<file path="src/rtl/midi_pkg.sv">
// rtl/midi_pkg.sv - shared types and constants for the MIDI message transmitter
//
// Purpose : FSM state encoding, frame geometry and the default bit timing
//           used by midi_msg_tx and midi_baud_tick.
// Ports   : none (package)

package midi_pkg;

  // Serial frame: 1 start bit, 8 data bits, 1 stop bit.
  localparam int FRAME_BITS = 10;
  localparam int DATA_BITS  = FRAME_BITS - 2;

  // 31.25 kbaud from a 4 MHz clock.
  localparam int DEFAULT_CLKS_PER_BIT = 128;

  typedef enum logic [1:0] {
    IDLE  = 2'd0,
    START = 2'd1,
    DATA  = 2'd2,
    STOP  = 2'd3
  } tx_state_t;

endpackage

</file>
<file path="src/rtl/midi_baud_tick.sv">
// rtl/midi_baud_tick.sv - bit-time tick generator for the MIDI transmitter
//
// Purpose : counts 0..CLKS_PER_BIT-1 while running and emits a one-cycle tick
//           on the last count of every bit time.
// Ports   : clk      - system clock
//           rst      - asynchronous active-high reset
//           restart  - forces the count back to 0 (message acceptance)
//           run      - counter advances only while high, otherwise held at 0
//           tick     - one-cycle pulse at the end of each bit time

module midi_baud_tick #(
  parameter int CLKS_PER_BIT = 128
) (
  input  logic clk,
  input  logic rst,
  input  logic restart,
  input  logic run,
  output logic tick
);

  localparam int CW = (CLKS_PER_BIT > 1) ? $clog2(CLKS_PER_BIT) : 1;
  localparam logic [CW-1:0] LAST_COUNT = CW'(CLKS_PER_BIT - 1);

  logic [CW-1:0] cnt;

  always_ff @(posedge clk or posedge rst) begin
    if (rst) begin
      cnt <= '0;
    end else if (restart || !run) begin
      cnt <= '0;
    end else if (cnt == LAST_COUNT) begin
      cnt <= '0;
    end else begin
      cnt <= cnt + CW'(1);
    end
  end

  assign tick = run && (cnt == LAST_COUNT);

endmodule

</file>
<file path="src/rtl/midi_msg_tx.sv">
// rtl/midi_msg_tx.sv - MIDI message serialiser (status + 1 or 2 data bytes)
//
// Purpose : accepts a complete MIDI channel message, validates it and sends
//           its bytes back to back as 8N1 frames on a single serial line.
// Ports   : clk, rst             - clock, asynchronous active-high reset
//           msg_valid/msg_ready  - message handshake (ready only in IDLE)
//           status, data1, data2 - message bytes (data2 unused if two_byte)
//           two_byte             - 1: status+data1, 0: status+data1+data2
//           tx                   - serial line, idle high
//           busy                 - a message is being transmitted
//           done                 - one-cycle pulse in the first idle cycle
//           err                  - one-cycle pulse after a rejected message

module midi_msg_tx
  import midi_pkg::*;
#(
  parameter int CLKS_PER_BIT = DEFAULT_CLKS_PER_BIT
) (
  input  logic       clk,
  input  logic       rst,
  input  logic       msg_valid,
  output logic       msg_ready,
  input  logic [7:0] status,
  input  logic [7:0] data1,
  input  logic [7:0] data2,
  input  logic       two_byte,
  output logic       tx,
  output logic       busy,
  output logic       done,
  output logic       err
);

  localparam logic [2:0] LAST_DATA_BIT = 3'(DATA_BITS - 1);

  tx_state_t  state, state_next;

  logic [7:0] status_q, data1_q, data2_q;
  logic       two_byte_q;
  logic [2:0] bit_idx;
  logic [1:0] byte_idx;
  logic [7:0] cur_byte;

  logic bit_tick;
  logic accept, msg_ok, start_msg, reject_msg;
  logic last_bit, last_byte, msg_end;

  // Handshake and validation. A message is legal when the status byte has
  // its MSB set and every transmitted data byte has its MSB clear.
  assign msg_ready  = (state == IDLE);
  assign busy       = (state != IDLE);
  assign accept     = msg_valid && msg_ready;
  assign msg_ok     = status[7] && !data1[7] && (two_byte || !data2[7]);
  assign start_msg  = accept && msg_ok;
  assign reject_msg = accept && !msg_ok;

  assign last_bit  = (bit_idx == LAST_DATA_BIT);
  assign last_byte = (byte_idx == (two_byte_q ? 2'd1 : 2'd2));
  assign msg_end   = (state == STOP) && bit_tick && last_byte;

  midi_baud_tick #(
    .CLKS_PER_BIT (CLKS_PER_BIT)
  ) u_baud_tick (
    .clk     (clk),
    .rst     (rst),
    .restart (start_msg),
    .run     (busy),
    .tick    (bit_tick)
  );

  always_ff @(posedge clk or posedge rst) begin
    if (rst) begin
      state <= IDLE;
    end else begin
      state <= state_next;
    end
  end

  always_comb begin
    state_next = state;
    tx         = 1'b1;
    cur_byte   = status_q;

    case (byte_idx)
      2'd0:    cur_byte = status_q;
      2'd1:    cur_byte = data1_q;
      default: cur_byte = data2_q;
    endcase

    case (state)
      IDLE: begin
        if (start_msg) begin
          state_next = START;
        end
      end
      START: begin
        tx = 1'b0;
        if (bit_tick) begin
          state_next = DATA;
        end
      end
      DATA: begin
        tx = cur_byte[bit_idx];
        if (bit_tick && last_bit) begin
          state_next = STOP;
        end
      end
      STOP: begin
        // The next start bit follows the stop bit directly; only the end of
        // the whole message returns to IDLE.
        if (bit_tick) begin
          state_next = last_byte ? IDLE : START;
        end
      end
      default: begin
        state_next = IDLE;
      end
    endcase
  end

  always_ff @(posedge clk or posedge rst) begin
    if (rst) begin
      status_q   <= '0;
      data1_q    <= '0;
      data2_q    <= '0;
      two_byte_q <= 1'b0;
      bit_idx    <= '0;
      byte_idx   <= '0;
      done       <= 1'b0;
      err        <= 1'b0;
    end else begin
      done <= msg_end;
      err  <= reject_msg;

      if (start_msg) begin
        status_q   <= status;
        data1_q    <= data1;
        data2_q    <= data2;
        two_byte_q <= two_byte;
        bit_idx    <= '0;
        byte_idx   <= '0;
      end else if (bit_tick) begin
        if (state == DATA) begin
          bit_idx <= last_bit ? 3'd0 : bit_idx + 3'd1;
        end
        if (state == STOP) begin
          byte_idx <= last_byte ? 2'd0 : byte_idx + 2'd1;
        end
      end
    end
  end

endmodule

</file>
<file path="config.mk">
export PLATFORM = asap7
export DESIGN_NAME = midi_msg_tx
export DESIGN_NICKNAME = d
export VERILOG_FILES = /design/src/rtl/midi_pkg.sv /design/src/rtl/midi_baud_tick.sv /design/src/rtl/midi_msg_tx.sv
export SDC_FILE = /design/constraint.sdc
export NUM_CORES = 1
export LEC_CHECK = 0
export BUFFER_PORTS_ARGS = -buffer_cell BUFx2_ASAP7_75t_R
export CAP_MARGIN = 20
export CORE_MARGIN = 1
export CORE_UTILIZATION = 50
export CORNER = BC
export DETAILED_ROUTE_END_ITERATION = 7
export PLACE_DENSITY = 0.7
export SLEW_MARGIN = 20
export SYNTH_ARGS = -nofsm -noshare
export SYNTH_HDL_FRONTEND = slang
export SYNTH_HIERARCHICAL = 1
export SYNTH_MINIMUM_KEEP_SIZE = 0
export SYNTH_SLANG_ARGS = --single-unit
export TNS_END_PERCENT = 100
</file>
<file path="constraint.sdc">
# times in ps, capacitances in fF
create_clock -name clk -period 290 [get_ports clk]
set_input_delay 14.5 -clock clk [delete_from_list [all_inputs] [get_ports clk]]
set_output_delay 14.5 -clock clk [all_outputs]
set_load 1 [all_outputs]
</file>
<file path="asap7_excerpts/config.mk">
# From asap7/config.mk (excerpt)
# A value set with ?= is a default, which the design's own settings replace.
export DONT_USE_CELLS          = *x1p*_ASAP7* *xp*_ASAP7*
export DONT_USE_CELLS          += SDF* ICG*
export MIN_ROUTING_LAYER       ?= M2
export MIN_CLK_ROUTING_LAYER   ?= M4
export MAX_ROUTING_LAYER       ?= M7
</file>
<file path="asap7_excerpts/tech.lef">
# From asap7/lef/asap7_tech_1x_201209.lef (excerpt)
LAYER M1
  TYPE ROUTING ;
  DIRECTION VERTICAL ;
  PITCH 0.036 ;
  WIDTH 0.018 ;
END M1
LAYER M2
  TYPE ROUTING ;
  DIRECTION HORIZONTAL ;
  WIDTH 0.018 ;
  PITCH 0.045 0.036 ;
END M2
LAYER M3
  TYPE ROUTING ;
  DIRECTION VERTICAL ;
  PITCH 0.036 ;
  WIDTH 0.018 ;
END M3
LAYER M4
  TYPE ROUTING ;
  DIRECTION HORIZONTAL ;
  PITCH 0.048 ;
  WIDTH 0.024 ;
END M4
LAYER M5
  TYPE ROUTING ;
  DIRECTION VERTICAL ;
  PITCH 0.048 ;
  WIDTH 0.024 ;
END M5
LAYER M6
  TYPE ROUTING ;
  DIRECTION HORIZONTAL ;
  PITCH 0.064 ;
  WIDTH 0.032 ;
END M6
LAYER M7
  TYPE ROUTING ;
  DIRECTION VERTICAL ;
  PITCH 0.064 ;
  WIDTH 0.032 ;
  TYPE ROUTING ;
  DIRECTION VERTICAL ;
END M7
# From asap7/lef/asap7sc7p5t_28_R_1x_220121a.lef (excerpt)
SITE asap7sc7p5t
  CLASS CORE ;
  SIZE 0.054 BY 0.270 ;
END asap7sc7p5t
</file>
<file path="asap7_excerpts/setRC.tcl">
# From asap7/setRC.tcl (excerpt)
# kohm/um and fF/um, for estimates until the routed wires are extracted.
set_layer_rc -layer M2 -resistance 4.62311E-02 -capacitance 1.84542E-01
set_layer_rc -layer M3 -resistance 3.63251E-02 -capacitance 1.53955E-01
set_layer_rc -layer M4 -resistance 2.03083E-02 -capacitance 1.89434E-01
set_layer_rc -layer M5 -resistance 1.93005E-02 -capacitance 1.71593E-01
set_layer_rc -layer M6 -resistance 1.18619E-02 -capacitance 1.76146E-01
set_layer_rc -layer M7 -resistance 1.25311E-02 -capacitance 1.47030E-01
set_wire_rc -signal -resistance 3.23151E-02 -capacitance 1.73323E-01
set_wire_rc -clock -resistance 5.13971E-02 -capacitance 1.44549E-01
</file>
<file path="asap7_excerpts/cells.lib">
/* An excerpt, not the whole library; the values are those that the flow read. Cells: for some kinds
   of gate, the type with the most instances after synthesis of run 1. It also covers part of the
   worst setup path after synthesis of run 1. Some of that path's arcs have their delay table, in
   full. The other tables are samples, cut to their first index points. All files have the units and
   conditions of the first. Everything else is left out. */
/* asap7/lib/NLDM/asap7sc7p5t_INVBUF_RVT_FF_nldm_220122.lib.gz */
library (asap7sc7p5t_INVBUF_RVT_FF_nldm_211120) {
  delay_model : table_lookup;
  capacitive_load_unit (1,ff);
  leakage_power_unit : "1pW";
  time_unit : "1ps";
  voltage_unit : "1V";
  nom_temperature : 0;
  nom_voltage : 0.77;
  operating_conditions (PVT_0P77V_0C) {
    process : 1;
    temperature : 0;
    voltage : 0.77;
  }
  lu_table_template (delay_template_7x7_x1) {
    variable_1 : input_net_transition;
    variable_2 : total_output_net_capacitance;
  }
  cell (INVx1_ASAP7_75t_R) {
    area : 0.04374;
    leakage_power () {
      value : 32.6162;
    }
    pin (Y) {
      direction : output;
      function : "!A";
      max_capacitance : 46.08;
    }
    pin (A) {
      direction : input;
      capacitance : 0.683716;
      rise_capacitance : 0.683678;
      fall_capacitance : 0.683716;
    }
  }
  cell (INVx2_ASAP7_75t_R) {
    area : 0.05832;
    pin (Y) {
      direction : output;
      function : "!A";
      max_capacitance : 92.16;
      timing () {
        related_pin : "A";
        timing_sense : negative_unate;
        timing_type : combinational;
        cell_rise (delay_template_7x7_x1) {
          index_1 ("5, 10, 20, 40, 80, 160, 320");
          index_2 ("1.44, 2.88, 5.76, 11.52, 23.04, 46.08, 92.16");
          values ( \
            "4.89116, 6.83512, 10.7036, 18.2808, 33.4802, 63.7118, 124.294", \
            "6.27745, 8.52927, 12.3304, 19.9639, 35.1223, 65.3697, 125.889", \
            "8.25895, 11.2629, 15.8389, 23.4689, 38.5453, 68.7406, 129.233", \
            "10.978, 14.9511, 21.1601, 30.3434, 45.7047, 75.9444, 136.188", \
            "14.7425, 20.1642, 28.4331, 40.8575, 59.4439, 89.9515, 150.031", \
            "20.3441, 27.3995, 38.5863, 55.3843, 80.322, 117.479, 178.268", \
            "28.7247, 38.2065, 52.6754, 75.2637, 109.333, 159.068, 234.122" \
          );
        }
      }
    }
    pin (A) {
      direction : input;
      capacitance : 1.32045;
      rise_capacitance : 1.31949;
      fall_capacitance : 1.32045;
    }
  }
}
/* asap7/lib/NLDM/asap7sc7p5t_OA_RVT_FF_nldm_211120.lib.gz */
library (asap7sc7p5t_OA_RVT_FF_nldm_211120) {
  cell (OA21x2_ASAP7_75t_R) {
    area : 0.10206;
    leakage_power () {
      value : 118.393;
    }
    pin (Y) {
      direction : output;
      function : "(A1 * B) + (A2 * B)";
      max_capacitance : 92.16;
    }
    pin (A1) {
      direction : input;
      capacitance : 0.618357;
      rise_capacitance : 0.61012;
      fall_capacitance : 0.618357;
    }
    pin (A2) {
      direction : input;
      capacitance : 0.64849;
      rise_capacitance : 0.64849;
      fall_capacitance : 0.648421;
    }
    pin (B) {
      direction : input;
      capacitance : 0.636321;
      rise_capacitance : 0.636321;
      fall_capacitance : 0.629252;
    }
  }
}
/* asap7/lib/NLDM/asap7sc7p5t_SIMPLE_RVT_FF_nldm_211120.lib.gz */
library (asap7sc7p5t_SIMPLE_RVT_FF_nldm_250407) {
  lu_table_template (delay_template_7x7) {
    variable_1 : input_net_transition;
    variable_2 : total_output_net_capacitance;
  }
  cell (AND2x2_ASAP7_75t_R) {
    area : 0.08748;
    pin (Y) {
      direction : output;
      function : "(A * B)";
      max_capacitance : 92.16;
      timing () {
        related_pin : "B";
        timing_sense : positive_unate;
        timing_type : combinational;
        cell_rise (delay_template_7x7) {
          index_1 ("5, 10, 20, 40, 80, 160, 320");
          index_2 ("1.44, 2.88, 5.76, 11.52, 23.04, 46.08, 92.16");
          values ( \
            "14.5526, 17.064, 21.3821, 29.3052, 44.6323, 75.0805, 135.871", \
            "16.0074, 18.5079, 22.8394, 30.7643, 46.0984, 76.553, 137.348", \
            "18.674, 21.1732, 25.5252, 33.439, 48.7714, 79.2408, 140.036", \
            "22.2, 24.7497, 29.1523, 37.1895, 52.5519, 83.0027, 143.811", \
            "26.787, 29.3834, 33.8191, 41.8233, 57.2419, 87.7866, 148.593", \
            "32.2677, 35.0826, 39.6322, 47.6557, 62.9111, 93.4601, 154.605", \
            "38.3376, 41.5458, 46.4652, 54.6509, 69.957, 100.328, 161.188" \
          );
        }
      }
    }
    pin (A) {
      direction : input;
      capacitance : 0.565527;
      rise_capacitance : 0.565527;
      fall_capacitance : 0.554236;
    }
    pin (B) {
      direction : input;
      capacitance : 0.577011;
      rise_capacitance : 0.576139;
      fall_capacitance : 0.577011;
    }
  }
  cell (AND3x1_ASAP7_75t_R) {
    area : 0.08748;
    cell_leakage_power : 64.4823;
    leakage_power () {
      value : 64.4823;
    }
    pin (Y) {
      direction : output;
      function : "(A * B * C)";
      max_capacitance : 46.08;
    }
    pin (A) {
      direction : input;
      capacitance : 0.653322;
      rise_capacitance : 0.652422;
      fall_capacitance : 0.653322;
    }
    pin (B) {
      direction : input;
      capacitance : 0.612447;
      rise_capacitance : 0.612447;
      fall_capacitance : 0.601276;
    }
    pin (C) {
      direction : input;
      capacitance : 0.645417;
      rise_capacitance : 0.645417;
      fall_capacitance : 0.633478;
    }
  }
  cell (NAND2x1_ASAP7_75t_R) {
    area : 0.08748;
    cell_leakage_power : 73.0228;
    leakage_power () {
      value : 73.0228;
    }
    pin (Y) {
      direction : output;
      function : "(!A) + (!B)";
      max_capacitance : 46.08;
    }
    pin (A) {
      direction : input;
      capacitance : 1.07898;
      rise_capacitance : 1.07898;
      fall_capacitance : 1.04531;
    }
    pin (B) {
      direction : input;
      capacitance : 1.08055;
      rise_capacitance : 1.07894;
      fall_capacitance : 1.08055;
    }
  }
  cell (OR5x1_ASAP7_75t_R) {
    area : 0.11664;
    pin (Y) {
      direction : output;
      function : "(A) + (B) + (C) + (D) + (E)";
      max_capacitance : 46.08;
      timing () {
        related_pin : "B";
        timing_sense : positive_unate;
        timing_type : combinational;
        cell_fall (delay_template_7x7) {
          index_1 ("5, 10, 20, 40, 80, 160, 320");
          index_2 ("0.72, 1.44, 2.88, 5.76, 11.52, 23.04, 46.08");
          values ( \
            "27.619, 30.7983, 35.9428, 44.4365, 59.1657, 86.4458, 139.865", \
            "28.5754, 31.7457, 36.8997, 45.3924, 60.125, 87.4072, 140.828", \
            "30.6456, 33.8186, 38.9584, 47.469, 62.2066, 89.4968, 142.914", \
            "34.6986, 37.9151, 43.0967, 51.6327, 66.4131, 93.7311, 147.138", \
            "40.9411, 44.2135, 49.5397, 58.2588, 73.3213, 100.796, 154.209", \
            "51.028, 54.4637, 59.9284, 68.7626, 83.8118, 111.597, 165.28", \
            "67.393, 71.1619, 77.0051, 86.16, 101.471, 129.184, 182.915" \
          );
        }
      }
    }
    pin (A) {
      direction : input;
      capacitance : 0.56734;
      rise_capacitance : 0.56734;
      fall_capacitance : 0.565436;
    }
    pin (B) {
      direction : input;
      capacitance : 0.522478;
      rise_capacitance : 0.511084;
      fall_capacitance : 0.522478;
    }
    pin (C) {
      direction : input;
      capacitance : 0.520474;
      rise_capacitance : 0.508527;
      fall_capacitance : 0.520474;
    }
    pin (D) {
      direction : input;
      capacitance : 0.52088;
      rise_capacitance : 0.508005;
      fall_capacitance : 0.52088;
    }
    pin (E) {
      direction : input;
      capacitance : 0.561649;
      rise_capacitance : 0.547954;
      fall_capacitance : 0.561649;
    }
  }
}
/* asap7/lib/NLDM/asap7sc7p5t_SEQ_RVT_FF_nldm_220123.lib */
library (asap7sc7p5t_SEQ_RVT_FF_nldm_220123) {
  power_lut_template (passive_power_template_7x1) {
    variable_1 : input_transition_time;
  }
  cell (DFFASRHQNx1_ASAP7_75t_R) {
    area : 0.37908;
    leakage_power () {
      value : 190.671;
    }
    pin (QN) {
      direction : output;
      function : "IQN";
      max_capacitance : 46.08;
    }
    pin (CLK) {
      direction : input;
      capacitance : 0.503152;
      rise_capacitance : 0.503152;
      fall_capacitance : 0.502958;
      internal_power () {
        when : "(!D * !RESETN * !SETN * !QN)";
        rise_power (passive_power_template_7x1) {
          index_1 ("5, 10, 20");
          values ( \
            "0.3345, 0.32966, 0.324972" \
          );
        }
      }
    }
    pin (D) {
      direction : input;
      capacitance : 0.623429;
      rise_capacitance : 0.623429;
      fall_capacitance : 0.620511;
    }
    pin (RESETN) {
      direction : input;
      capacitance : 0.802909;
      rise_capacitance : 0.802909;
      fall_capacitance : 0.800303;
    }
    pin (SETN) {
      direction : input;
      capacitance : 1.16446;
      rise_capacitance : 1.16211;
      fall_capacitance : 1.16446;
    }
    ff (IQN,IQNN) {
      clear : "!SETN";
      clocked_on : "CLK";
      next_state : "!D";
      preset : "!RESETN";
    }
  }
}
</file>
; ---- The excerpt's cells in the synthesized netlist of run 1
[synth_cells_by_type]
columns = cell, count, area_um2
row1 = DFFASRHQNx1, 41, 15.542
row2 = NAND2x1, 32, 2.799
row3 = OA21x2, 28, 2.858
row4 = INVx1, 24, 1.050
row5 = AND3x1, 13, 1.137
row6 = AND2x2, 11, 0.962
row7 = OR5x1, 3, 0.350
row8 = INVx2, 2, 0.117
row9 = types not in the excerpt (21), 62, 6.765
row10 = all cells, 216, 31.580

; ---- Worst setup path after synthesis of run 1, arc by arc
; No wires, ideal clock.
[synth_path_start]
kind = reg-to-reg
launch_clk_at_ps = 0.0
[synth_path_arcs]
columns = cell, pins, edge_in_out, input_slew_ps, fanout, load_cap_fF, arc_delay_ps, out_arrival_ps
row1 = DFFASRHQNx1, CLK->QN, rise->fall, 0.0, 6, 4.70, 51.3, 51.3
row2 = OR5x1, B->Y, fall->fall, 35.5, 5, 4.03, 45.6, 96.9
row3 = OR4x1, D->Y, fall->fall, 28.4, 1, 1.32, 31.2, 128.1
row4 = INVx2, A->Y, fall->rise, 13.4, 4, 2.37, 8.6, 136.7
row5 = INVx1, A->Y, rise->fall, 10.4, 3, 1.85, 9.0, 145.7
row6 = OR3x1, C->Y, fall->fall, 11.6, 2, 1.65, 24.1, 169.8
row7 = OR2x2, B->Y, fall->fall, 13.4, 4, 3.28, 21.7, 191.5
row8 = XNOR2x2, B->Y, fall->rise, 12.7, 1, 0.58, 21.1, 212.6
row9 = AND2x2, B->Y, rise->rise, 6.7, 1, 0.62, 13.6, 226.3
[synth_path_end]
t_arrival_ps = 226.3
required_time_ps = 275.4
slack_ps = 49.1

==> run_results.csv, run 1 <==
group,metric,value,unit
global_route,overflow,0,
setup_path,worstReg2RegStart,"u_baud_tick/cnt[0]$_DFF_PP0_",
layout,fillCellCount,344,
clock_tree,cts_root_buf,"BUFx2",
global_route,grt_max_degree,35,
power_and_ir_drop,intPower,0.206,mW
clock_tree,ctsLongestPathBuffers,2,
setup_path,worstPathCellList,"INVx1 -> AOI21x1 -> OA221x2 -> OR5x1 -> OA211x2 -> BUFx2",
layout,syn2layout_area_growth,29.2,%
synthesis,ys_seq_area_share,49.2,%
setup_path,worstPathArrival,265,ps
run_status,outcome,"complete, no violations",
sta,finalSetupViolCount,0,
route,routedWlPerCell,1.45,um
setup_path,start_kind,"flop",
worst_hold_path,hold_path.class,"primary input to asynchronous set/reset pin",
sta,hold_viol,0,
layout,layout_commonest_cell,"BUFx2",
setup_path,crit_cells,6,
clock_tree,insertion_delay,38,ps
synthesis,ys_seq_elements,41,
clock_tree,cts_setup_buffers,0,
power_and_ir_drop,power_density,7020,nW/um2
power_and_ir_drop,seq_power_share,53.1,%
setup_path,r2r_slack,36,ps
setup_path,crit_path_top_delay_cell,"DFFASRHQNx1",
synthesis,synth_cell_types,29,
setup_path,max_stage_delay,75,ps
clock_tree,ctsResizeCount,0,
layout,mostFrequentLayoutCells,"BUFx2, DFFASRHQNx1, TIEHIx1, NAND2x1, OA21x2",
layout,layout.nets,364,
floorplanning,die_x,9.95,um
power_and_ir_drop,peakVddDrop,2160,uV
place,place_inst,339,
route,viasPerCell,5.85,
synthesis,yosys_warnings,33,
place,gp_congestion,0.561,
power_and_ir_drop,p_switching,0.0805,mW
run,maxCapViolCount,0,
layout,drive_gt1_share,44.2,%
synthesis,synth_area_per_cell,0.146,um2
synthesis,syn-instance-count,216,
sta,setup-tns-final,0,ps
setup_path,path_max_fanout,13,
floorplanning,initial_core_util,51.2,%
clock_tree,clk_pin_slew,25,ps
setup_path,rr_worst_depth,8,
setup_path,cp-end-kind,"output pin",
layout,fin_cells,395,
place,place_hpwl,393,um
sta,fin_crit_sh,96.3,%
power_and_ir_drop,finalPower,0.287,mW
clock_tree,h-tree-depth,2,
sta,clock_skew,3.01,ps
floorplanning,core_area,61.7,um2
setup_path,path_class,"flop to output pin",
sta,max_clock_freq,3580,MHz
global_route,grt_pass1_wl,982,um
sta,layout_min_cycle_time,279,ps
floorplanning,dieArea,98.9,um2
synthesis,netlist_area,31.6,um2
route,antenna_left,0,
route,drt_wl_total,572,um
route,first_iter_violations,27,
sta,rsz0062_at_grt,"no",
floorplanning,die_y,9.95,um
route,drt-pass1-iter-count,2,
power_and_ir_drop,clkPwrFrac,35.3,%
route,vias,2309,
global_route,grt_pass1_vias,2279,
place,port-buffer-count,32,
power_and_ir_drop,power.leakage,23.1,nW
sta,relSlewSlack,32.8,%
power_and_ir_drop,comb_power_share,11.5,%
layout,insertedDiodeCount,0,
route,drc,0,
setup_path,reg2reg_to,"bit_idx[1]$_DFFE_PP0P_",
power_and_ir_drop,netSwitchingFraction,28.1,%
clock_tree,cts_tree,"done",
setup_path,cp.required,276,ps
floorplanning,io_pins,33,
floorplanning,rows,29,
clock_tree,numCtsBuffers,5,
setup_path,crit_buf_inv,2,
global_route,grt.total_usage,7.66,%
sta,drv_slew,0,
clock_tree,clock_sinks,41,
sta,worstMarginPinSlew,215,ps
setup_path,critical-path-top-delay-family,"flip-flops",
==> worst min-delay path: cells and delay by family <==
| family | cells | cell delay [ps] |
|---|---|---|
| buf+inv | 4 | 54 |
==> cell families (layout without fill, tap and decap cells) <==
group | Yosys count | count (layout) | share of synthesized area [%]
other | 2 | 41 | 0.277
DFF | 41 | 41 | 49.2
and+or+nand+nor | 75 | 75 | 21.2
xor gates and xnor gates | 4 | 4 | 2.03
buffers and inverters | 37 | 119 | 7.11
AOI/OAI and AO/OA | 57 | 57 | 20.1
==> cell type report <==
class | count | area, um2 | share of cell area, %
sequential | 41 | 15.5 | 38.1
multi-input combinational | 136 | 13.7 | 33.6
timing repair buffer | 85 | 6.33 | 15.5
tie | 41 | 1.79 | 4.39
tap | 58 | 1.69 | 4.14
inverter | 26 | 1.17 | 2.86
clock buffer | 8 | 0.583 | 1.43
==> synthesized netlist by cell type <==
| library cell | n | area, um2 |
|---|---|---|
| OR4x1 | 2 | 0.204 |
| AO221x1 | 1 | 0.146 |
| BUFx12f | 1 | 0.262 |
| AO32x1 | 2 | 0.233 |
| OA221x2 | 2 | 0.467 |
| OAI21x1 | 8 | 0.933 |
| OR3x1 | 9 | 0.787 |
| TIEHIx1 | 2 | 0.0875 |
| AND4x1 | 1 | 0.102 |
| INVx2 | 2 | 0.117 |
| BUFx6f | 1 | 0.146 |
| AOI211x1 | 1 | 0.175 |
| DFFASRHQNx1 | 41 | 15.5 |
| BUFx2 | 8 | 0.583 |
| NOR2x1 | 2 | 0.175 |
| XOR2x2 | 2 | 0.321 |
| AOI21x1 | 1 | 0.117 |
| AND3x1 | 13 | 1.14 |
| OR2x2 | 1 | 0.0875 |
| BUFx3 | 1 | 0.0875 |
| AND3x2 | 1 | 0.102 |
| NAND2x1 | 32 | 2.80 |
| OA211x2 | 7 | 0.816 |
| OR5x1 | 3 | 0.350 |
| OA21x2 | 28 | 2.86 |
| AND2x2 | 11 | 0.962 |
| XNOR2x2 | 2 | 0.321 |
| INVx1 | 24 | 1.05 |
| AO21x1 | 7 | 0.612 |
==> power groups by stage <==
| stage | clock network [mW] | registers [mW] | logic (mW) |
|---|---|---|---|
| 6_report | 0.101 | 0.152 | 0.0331 |
| 5_1_grt | 0.108 | 0.152 | 0.0348 |
| 4_1_cts | 0.103 | 0.152 | 0.0325 |
| 3_5_place_dp | 0 | 0.157 | 0.0186 |
| 3_3_place_gp | 0 | 0.157 | 0.0185 |
| 2_1_floorplan | 0 | 0.157 | 0.00971 |
==> routing by layer <==
metal / up-vias / GRT usage (%) / routed length [um]
M1: 920 / - / -
M2: 1271 / 16.3 / 218
M3: 97 / 15.8 / 289
M4: 21 / 2.98 / 46
M5: 0 / 2.24 / 18
M6: 0 / 0 / 0
M7: - / 0 / 0
==> worst max path at each step <==
stage                                        end  slack, ps                    startpoint
after detailed placement  bit_idx[1]$_DFFE_PP0P_         40  u_baud_tick/cnt[0]$_DFF_PP0_
after CTS                                     tx         10       byte_idx[0]$_DFFE_PP0P_
final                                         tx         11       byte_idx[0]$_DFFE_PP0P_
after global placement    bit_idx[1]$_DFFE_PP0P_         42  u_baud_tick/cnt[0]$_DFF_PP0_
after global routing                          tx          1       byte_idx[0]$_DFFE_PP0P_
after floorplan           bit_idx[1]$_DFFE_PP0P_         49  u_baud_tick/cnt[0]$_DFF_PP0_
==> stage by stage <==
stage	setup slack [ps]	hold WS (ps)	util (%)	cell area, um2
after global placement	42.0	24.2	59.5	36.7
after floorplan	49.1	11.9	-	33.3
after global routing	1.10	4.44	66.1	40.8
after detailed placement	39.6	24.3	59.5	36.7
final	10.7	5.75	66.1	40.8
after CTS	9.78	5.37	66.1	40.8
==> repair_timing <==
action,in CTS,in global routing
hold endpoints to repair,30,0
hold buffers,48,0
setup endpoints to repair,0,0
==> sequential cells by signal (all words and copies together), names as in the netlist <==
signal           count
data1_q              8
two_byte_q           1
err                  1
u_baud_tick/cnt      7
done                 1
data2_q              8
status_q             8
byte_idx             2
bit_idx              3
state                2
(Power assumes the default switching activity.)
==> run 2, diff against run 1 <==
- CELL_PAD_IN_SITES_DETAIL_PLACEMENT: not set -> 0
- CELL_PAD_IN_SITES_GLOBAL_PLACEMENT: not set -> 1
- CORE_UTILIZATION: 50 -> 46
- PLACE_DENSITY: 0.7 -> not set
- PLACE_DENSITY_LB_ADDON: not set -> 0.3
==> run_results.csv, run 2 (synthesized netlist as in run 1, its figures left out) <==
group,metric,value,unit
setup_path,worstPathArrival,256,ps
sta,finalSetupViolCount,0,
route,vias,2315,
clock_tree,ctsResizeCount,0,
sta,setup-tns-final,0,ps
sta,relSlewSlack,31.6,%
sta,clock_skew,3.15,ps
layout,drive_gt1_share,44.2,%
setup_path,critical-path-top-delay-family,"compound AO/OA/AOI/OAI gates",
setup_path,r2r_slack,37,ps
setup_path,start_kind,"flop",
setup_path,rr_worst_depth,8,
route,drt-pass1-iter-count,2,
run_status,outcome,"complete, no violations",
setup_path,max_stage_delay,61,ps
setup_path,reg2reg_to,"bit_idx[1]$_DFFE_PP0P_",
clock_tree,cts_tree,"done",
clock_tree,cts.hold.buffers_added,48,
layout,reg.largest.list,"data1_q: 8 flops, data2_q: 8 flops, status_q: 8 flops",
setup_path,crit_cells,7,
sta,max_clock_freq,3690,MHz
route,first_iter_violations,53,
global_route,overflow,0,
floorplanning,die_y,10.3,um
layout,layout_commonest_cell,"BUFx2",
layout,syn2layout_area_growth,29.7,%
worst_hold_path,hold_path.class,"primary input to asynchronous set/reset pin",
setup_path,cp-startpoint,"byte_idx[0]$_DFFE_PP0P_",
place,port-buffer-count,32,
floorplanning,die_x,10.3,um
power_and_ir_drop,power.leakage,23.3,nW
sta,drv_slew,0,
layout,layout.nets,364,
power_and_ir_drop,finalPower,0.298,mW
sta,hold_viol,0,
layout,mostFrequentLayoutCells,"BUFx2, DFFASRHQNx1, TIEHIx1, NAND2x1, OA21x2",
run,maxCapViolCount,0,
layout,fin_area,41.0,um2
floorplanning,core_area,66.5,um2
global_route,grt_max_degree,35,
global_route,grt.total_usage,6.85,%
route,drc,0,
global_route,grt_pass1_vias,2225,
setup_path,crit_buf_inv,2,
place,gp_congestion,0.521,
place,dpl_cell_area,36.8,um2
clock_tree,clk_pin_slew,26,ps
setup_path,worstPathCellList,"BUFx3 -> AND2x2 -> AOI21x1 -> OA221x2 -> OR5x1 -> OA211x2 -> BUFx2",
place,place_inst,341,
clock_tree,ctsLongestPathBuffers,2,
sta,fin_crit_sh,93.3,%
floorplanning,initial_core_util,47.5,%
clock_tree,numCtsBuffers,5,
setup_path,cp.required,276,ps
global_route,grt_pass1_wl,955,um
sta,worstMarginPinSlew,219,ps
route,viasPerCell,5.83,
setup_path,crit_path_top_delay_cell,"DFFASRHQNx1",
setup_path,cp-end-kind,"output pin",
route,routedWlPerCell,1.40,um
route,antenna_left,0,
layout,fin_util,61.6,%
setup_path,path_class,"flop to output pin",
setup_path,path_max_fanout,12,
power_and_ir_drop,power_density,7270,nW/um2
layout,fin_cells,397,
clock_tree,h-tree-depth,2,
power_and_ir_drop,peakVddDrop,2030,uV
clock_tree,cts_root_buf,"BUFx2",
setup_path,crit_end,"tx",
clock_tree,cts_setup_buffers,0,
floorplanning,dieArea,106,um2
layout,insertedDiodeCount,0,
clock_tree,clock_sinks,41,
setup_path,worstReg2RegStart,"u_baud_tick/cnt[0]$_DFF_PP0_",
clock_tree,insertion_delay,39,ps
place,place_hpwl,402,um
sta,layout_min_cycle_time,271,ps
floorplanning,rows,30,
sta,rsz0062_at_grt,"no",
floorplanning,io_pins,33,
route,drt_wl_total,555,um
run 2: cell types whose count changed in the layout (fill, tap and decap cells not counted), sizes merged:
| cell | previous run | this run |
|---|---|---|
| BUF | 93 | 92 |
| INV | 26 | 27 |
run 2: area by class of cell:
type                    count  area, um2
fillers                   385       25.5
flip-flops and latches     41       15.5
clock buffers               7      0.612
repair buffers             85       6.33
multi-input cells         136       13.7
inverters                  26       1.17
well taps                  60       1.75
clock inverters             1     0.0729
tie cells                  41       1.79
run 2: how the worst min path moves through the flow:
stage                     from                           end  slack, ps
after global routing       rst  u_baud_tick/cnt[5]$_DFF_PP0_          3
after floorplan            rst  u_baud_tick/cnt[0]$_DFF_PP0_         12
after global placement     rst  u_baud_tick/cnt[5]$_DFF_PP0_         24
final                      rst  u_baud_tick/cnt[5]$_DFF_PP0_          3
after CTS                  rst  u_baud_tick/cnt[5]$_DFF_PP0_          3
after detailed placement   rst  u_baud_tick/cnt[5]$_DFF_PP0_         24
run 2: power breakdown:
| group | leakage [nW] | internal, mW | switching [mW] |
|---|---|---|---|
| registers | 4.80 | 0.152 | 0 |
| clock network | 0.462 | 0.0451 | 0.0674 |
| logic | 18.0 | 0.0174 | 0.0155 |
run 2: metal layers:
| metal | wire, um | GRT usage [%] | vias up |
|---|---|---|---|
| M7 | 0 | 0 | - |
| M6 | 0 | 0 | 0 |
| M5 | 18 | 2.18 | 0 |
| M4 | 48 | 2.66 | 17 |
| M3 | 270 | 13.8 | 108 |
| M2 | 217 | 14.9 | 1270 |
| M1 | - | - | 920 |
run 2: metrics by stage:
stage               setup WS, ps  hold WS, ps
floorplan                   49.1         11.9
global placement            42.4         24.2
detailed placement          40.3         24.4
CTS                         18.4         3.00
global route                10.3         3.18
finish                      19.4         3.19
run 2: worst min-delay path, delay by kind of cell:
family / cells / cell delay, ps
buf+inv: 4 / 53
==> run 3, diff against run 2 <==
- CORE_UTILIZATION: 46 -> 48
- CTS_BUF_LIST: not set -> BUFx8_ASAP7_75t_R
==> run_results.csv, run 3 (synthesized netlist as in run 1, its figures left out) <==
group,metric,value,unit
setup_path,cp.required,276,ps
route,drt_wl_total,545,um
global_route,gr-max-usage-layer,"M2",
sta,drv_slew,0,
layout,fin_cells,373,
setup_path,rr_worst_depth,8,
power_and_ir_drop,netSwitchingFraction,25.5,%
layout,fin_area,39.6,um2
clock_tree,cts_root_buf,"BUFx8",
power_and_ir_drop,seq_power_share,46.3,%
clock_tree,clock_sinks,41,
layout,layout.nets,342,
global_route,grt_pass1_wl,904,um
place,gp_congestion,0.541,
layout,insertedDiodeCount,0,
global_route,grt_max_degree,35,
setup_path,max_stage_delay,64,ps
place,place_inst,340,
sta,finalSetupViolCount,0,
global_route,grtUsagem2,15.3,%
clock_tree,cts_tree,"done",
route,vias,2285,
power_and_ir_drop,intPower,0.247,mW
layout,layout_commonest_cell,"BUFx2",
run_status,outcome,"complete, no violations",
place,place_hpwl,396,um
layout,reg.largest.list,"data1_q: 8 flops, data2_q: 8 flops, status_q: 8 flops",
sta,worstMarginPinSlew,205,ps
route,first_iter_violations,29,
route,antenna_left,0,
sta,relSlewSlack,35.8,%
setup_path,worstPathCellList,"BUFx3 -> AND2x2 -> AOI21x1 -> OA221x2 -> OR5x1 -> OA211x2 -> BUFx2",
layout,drive_gt1_share,40.0,%
worst_hold_path,hold_path.class,"primary input to flop",
setup_path,worstReg2RegStart,"u_baud_tick/cnt[0]$_DFF_PP0_",
setup_path,path_class,"flop to output pin",
power_and_ir_drop,power.leakage,22.6,nW
floorplanning,rows,29,
setup_path,r2r_slack,36,ps
layout,syn2layout_area_growth,25.4,%
floorplanning,core_area,63.0,um2
worst_hold_path,min_path_cells,3,
worst_hold_path,holdPathEnd,"data1_q[0]$_DFFE_PP0P_",
layout,mostFrequentLayoutCells,"BUFx2, DFFASRHQNx1, TIEHIx1, NAND2x1, OA21x2",
clock_tree,numCtsBuffers,5,
worst_hold_path,min_from,"data1[0]",
floorplanning,die_y,10.1,um
sta,clock_skew,1.91,ps
sta,max_clock_freq,3700,MHz
sta,hold_viol,0,
power_and_ir_drop,power_density,8380,nW/um2
clock_tree,clk_pin_slew,12,ps
floorplanning,dieArea,102,um2
power_and_ir_drop,p_switching,0.0848,mW
setup_path,reg2reg_to,"bit_idx[1]$_DFFE_PP0P_",
global_route,use_m4,2.76,%
place,port-buffer-count,32,
clock_tree,insertion_delay,36,ps
run,maxCapViolCount,0,
setup_path,crit_path_top_delay_cell,"DFFASRHQNx1",
power_and_ir_drop,peakVddDrop,2740,uV
place,dpl_cell_area,36.8,um2
sta,setup_ws,20.1,ps
global_route,grt.total_usage,6.95,%
global_route,m3_usage,13.9,%
sta,rsz0062_at_grt,"no",
clock_tree,ctsResizeCount,0,
place,place_ws,40.3,ps
route,viasPerCell,6.13,
setup_path,cp-end-kind,"output pin",
route,routedWlPerCell,1.46,um
power_and_ir_drop,clkPwrFrac,45.8,%
floorplanning,die_x,10.1,um
setup_path,path_max_fanout,9,
global_route,grt_pass1_vias,2060,
clock_tree,cts_setup_buffers,0,
route,drc,0,
route,drt-pass1-iter-count,2,
setup_path,start_kind,"flop",
sta,layout_min_cycle_time,270,ps
sta,hold-worst-slack,3.13,ps
clock_tree,cts.hold.buffers_added,25,
sta,fin_crit_sh,93.1,%
floorplanning,initial_core_util,50.1,%
sta,setup-tns-final,0,ps
global_route,overflow,0,
setup_path,worstPathArrival,255,ps
floorplanning,io_pins,33,
power_and_ir_drop,comb_power_share,7.9,%
clock_tree,h-tree-depth,2,
clock_tree,ctsLongestPathBuffers,2,
==> run 3: changes by cell type in the layout (fill, tap and decap cells not counted) <==
cell	delta
BUFx2	-29
BUFx8	+4
BUFx3	+2
INVx2	+2
BUFx6f	-1
INVx1	+1
INVx3	-1
==> run 3: through the flow <==
step / util (%) / power (mW)
final: 62.9 / 0.332
after global routing: 62.9 / 0.340
after global placement: 58.3 / 0.176
after floorplan: - / 0.167
after CTS: 62.9 / 0.333
after detailed placement: 58.3 / 0.176
==> run 3: layout make-up <==
class | instances | area [um2]
timing repair buffer | 63 | 4.68
tie | 41 | 1.79
inverter | 26 | 1.17
multi-input combinational | 136 | 13.7
sequential | 41 | 15.5
tap | 58 | 1.69
fill | 372 | 23.4
clock buffer | 5 | 0.875
clock inverter | 3 | 0.160
==> run 3: worst max-delay path by stage <==
stage                            startpoint                      to  slack [ps]  depth (start not counted)
2_1_floorplan  u_baud_tick/cnt[0]$_DFF_PP0_  bit_idx[1]$_DFFE_PP0P_          49                          8
3_3_place_gp   u_baud_tick/cnt[0]$_DFF_PP0_  bit_idx[1]$_DFFE_PP0P_          42                          8
3_5_place_dp   u_baud_tick/cnt[0]$_DFF_PP0_  bit_idx[1]$_DFFE_PP0P_          40                          8
4_1_cts             byte_idx[0]$_DFFE_PP0P_                      tx          20                          7
5_1_grt             byte_idx[0]$_DFFE_PP0P_                      tx          13                          7
6_report            byte_idx[0]$_DFFE_PP0P_                      tx          20                          7
==> run 3: layer usage <==
layer	up-vias	wire [um]
M6	0	0
M4	18	48
M2	1270	203
M7	-	0
M3	121	275
M5	0	18
M1	876	-
==> run 3: worst max-delay path, delay by kind of cell (launching register included) <==
family	cells	cell delay [ps]
flops	1	64
compound gates	3	62
simple gates	2	49
buf+inv	2	42
==> run 3: power by group through the flow <==
stage | clock (mW) | sequential, mW | combinational, mW
3_5_place_dp | 0 | 0.157 | 0.0187
4_1_cts | 0.153 | 0.154 | 0.0259
3_3_place_gp | 0 | 0.157 | 0.0186
5_1_grt | 0.159 | 0.154 | 0.0276
6_report | 0.152 | 0.154 | 0.0261
2_1_floorplan | 0 | 0.157 | 0.00971
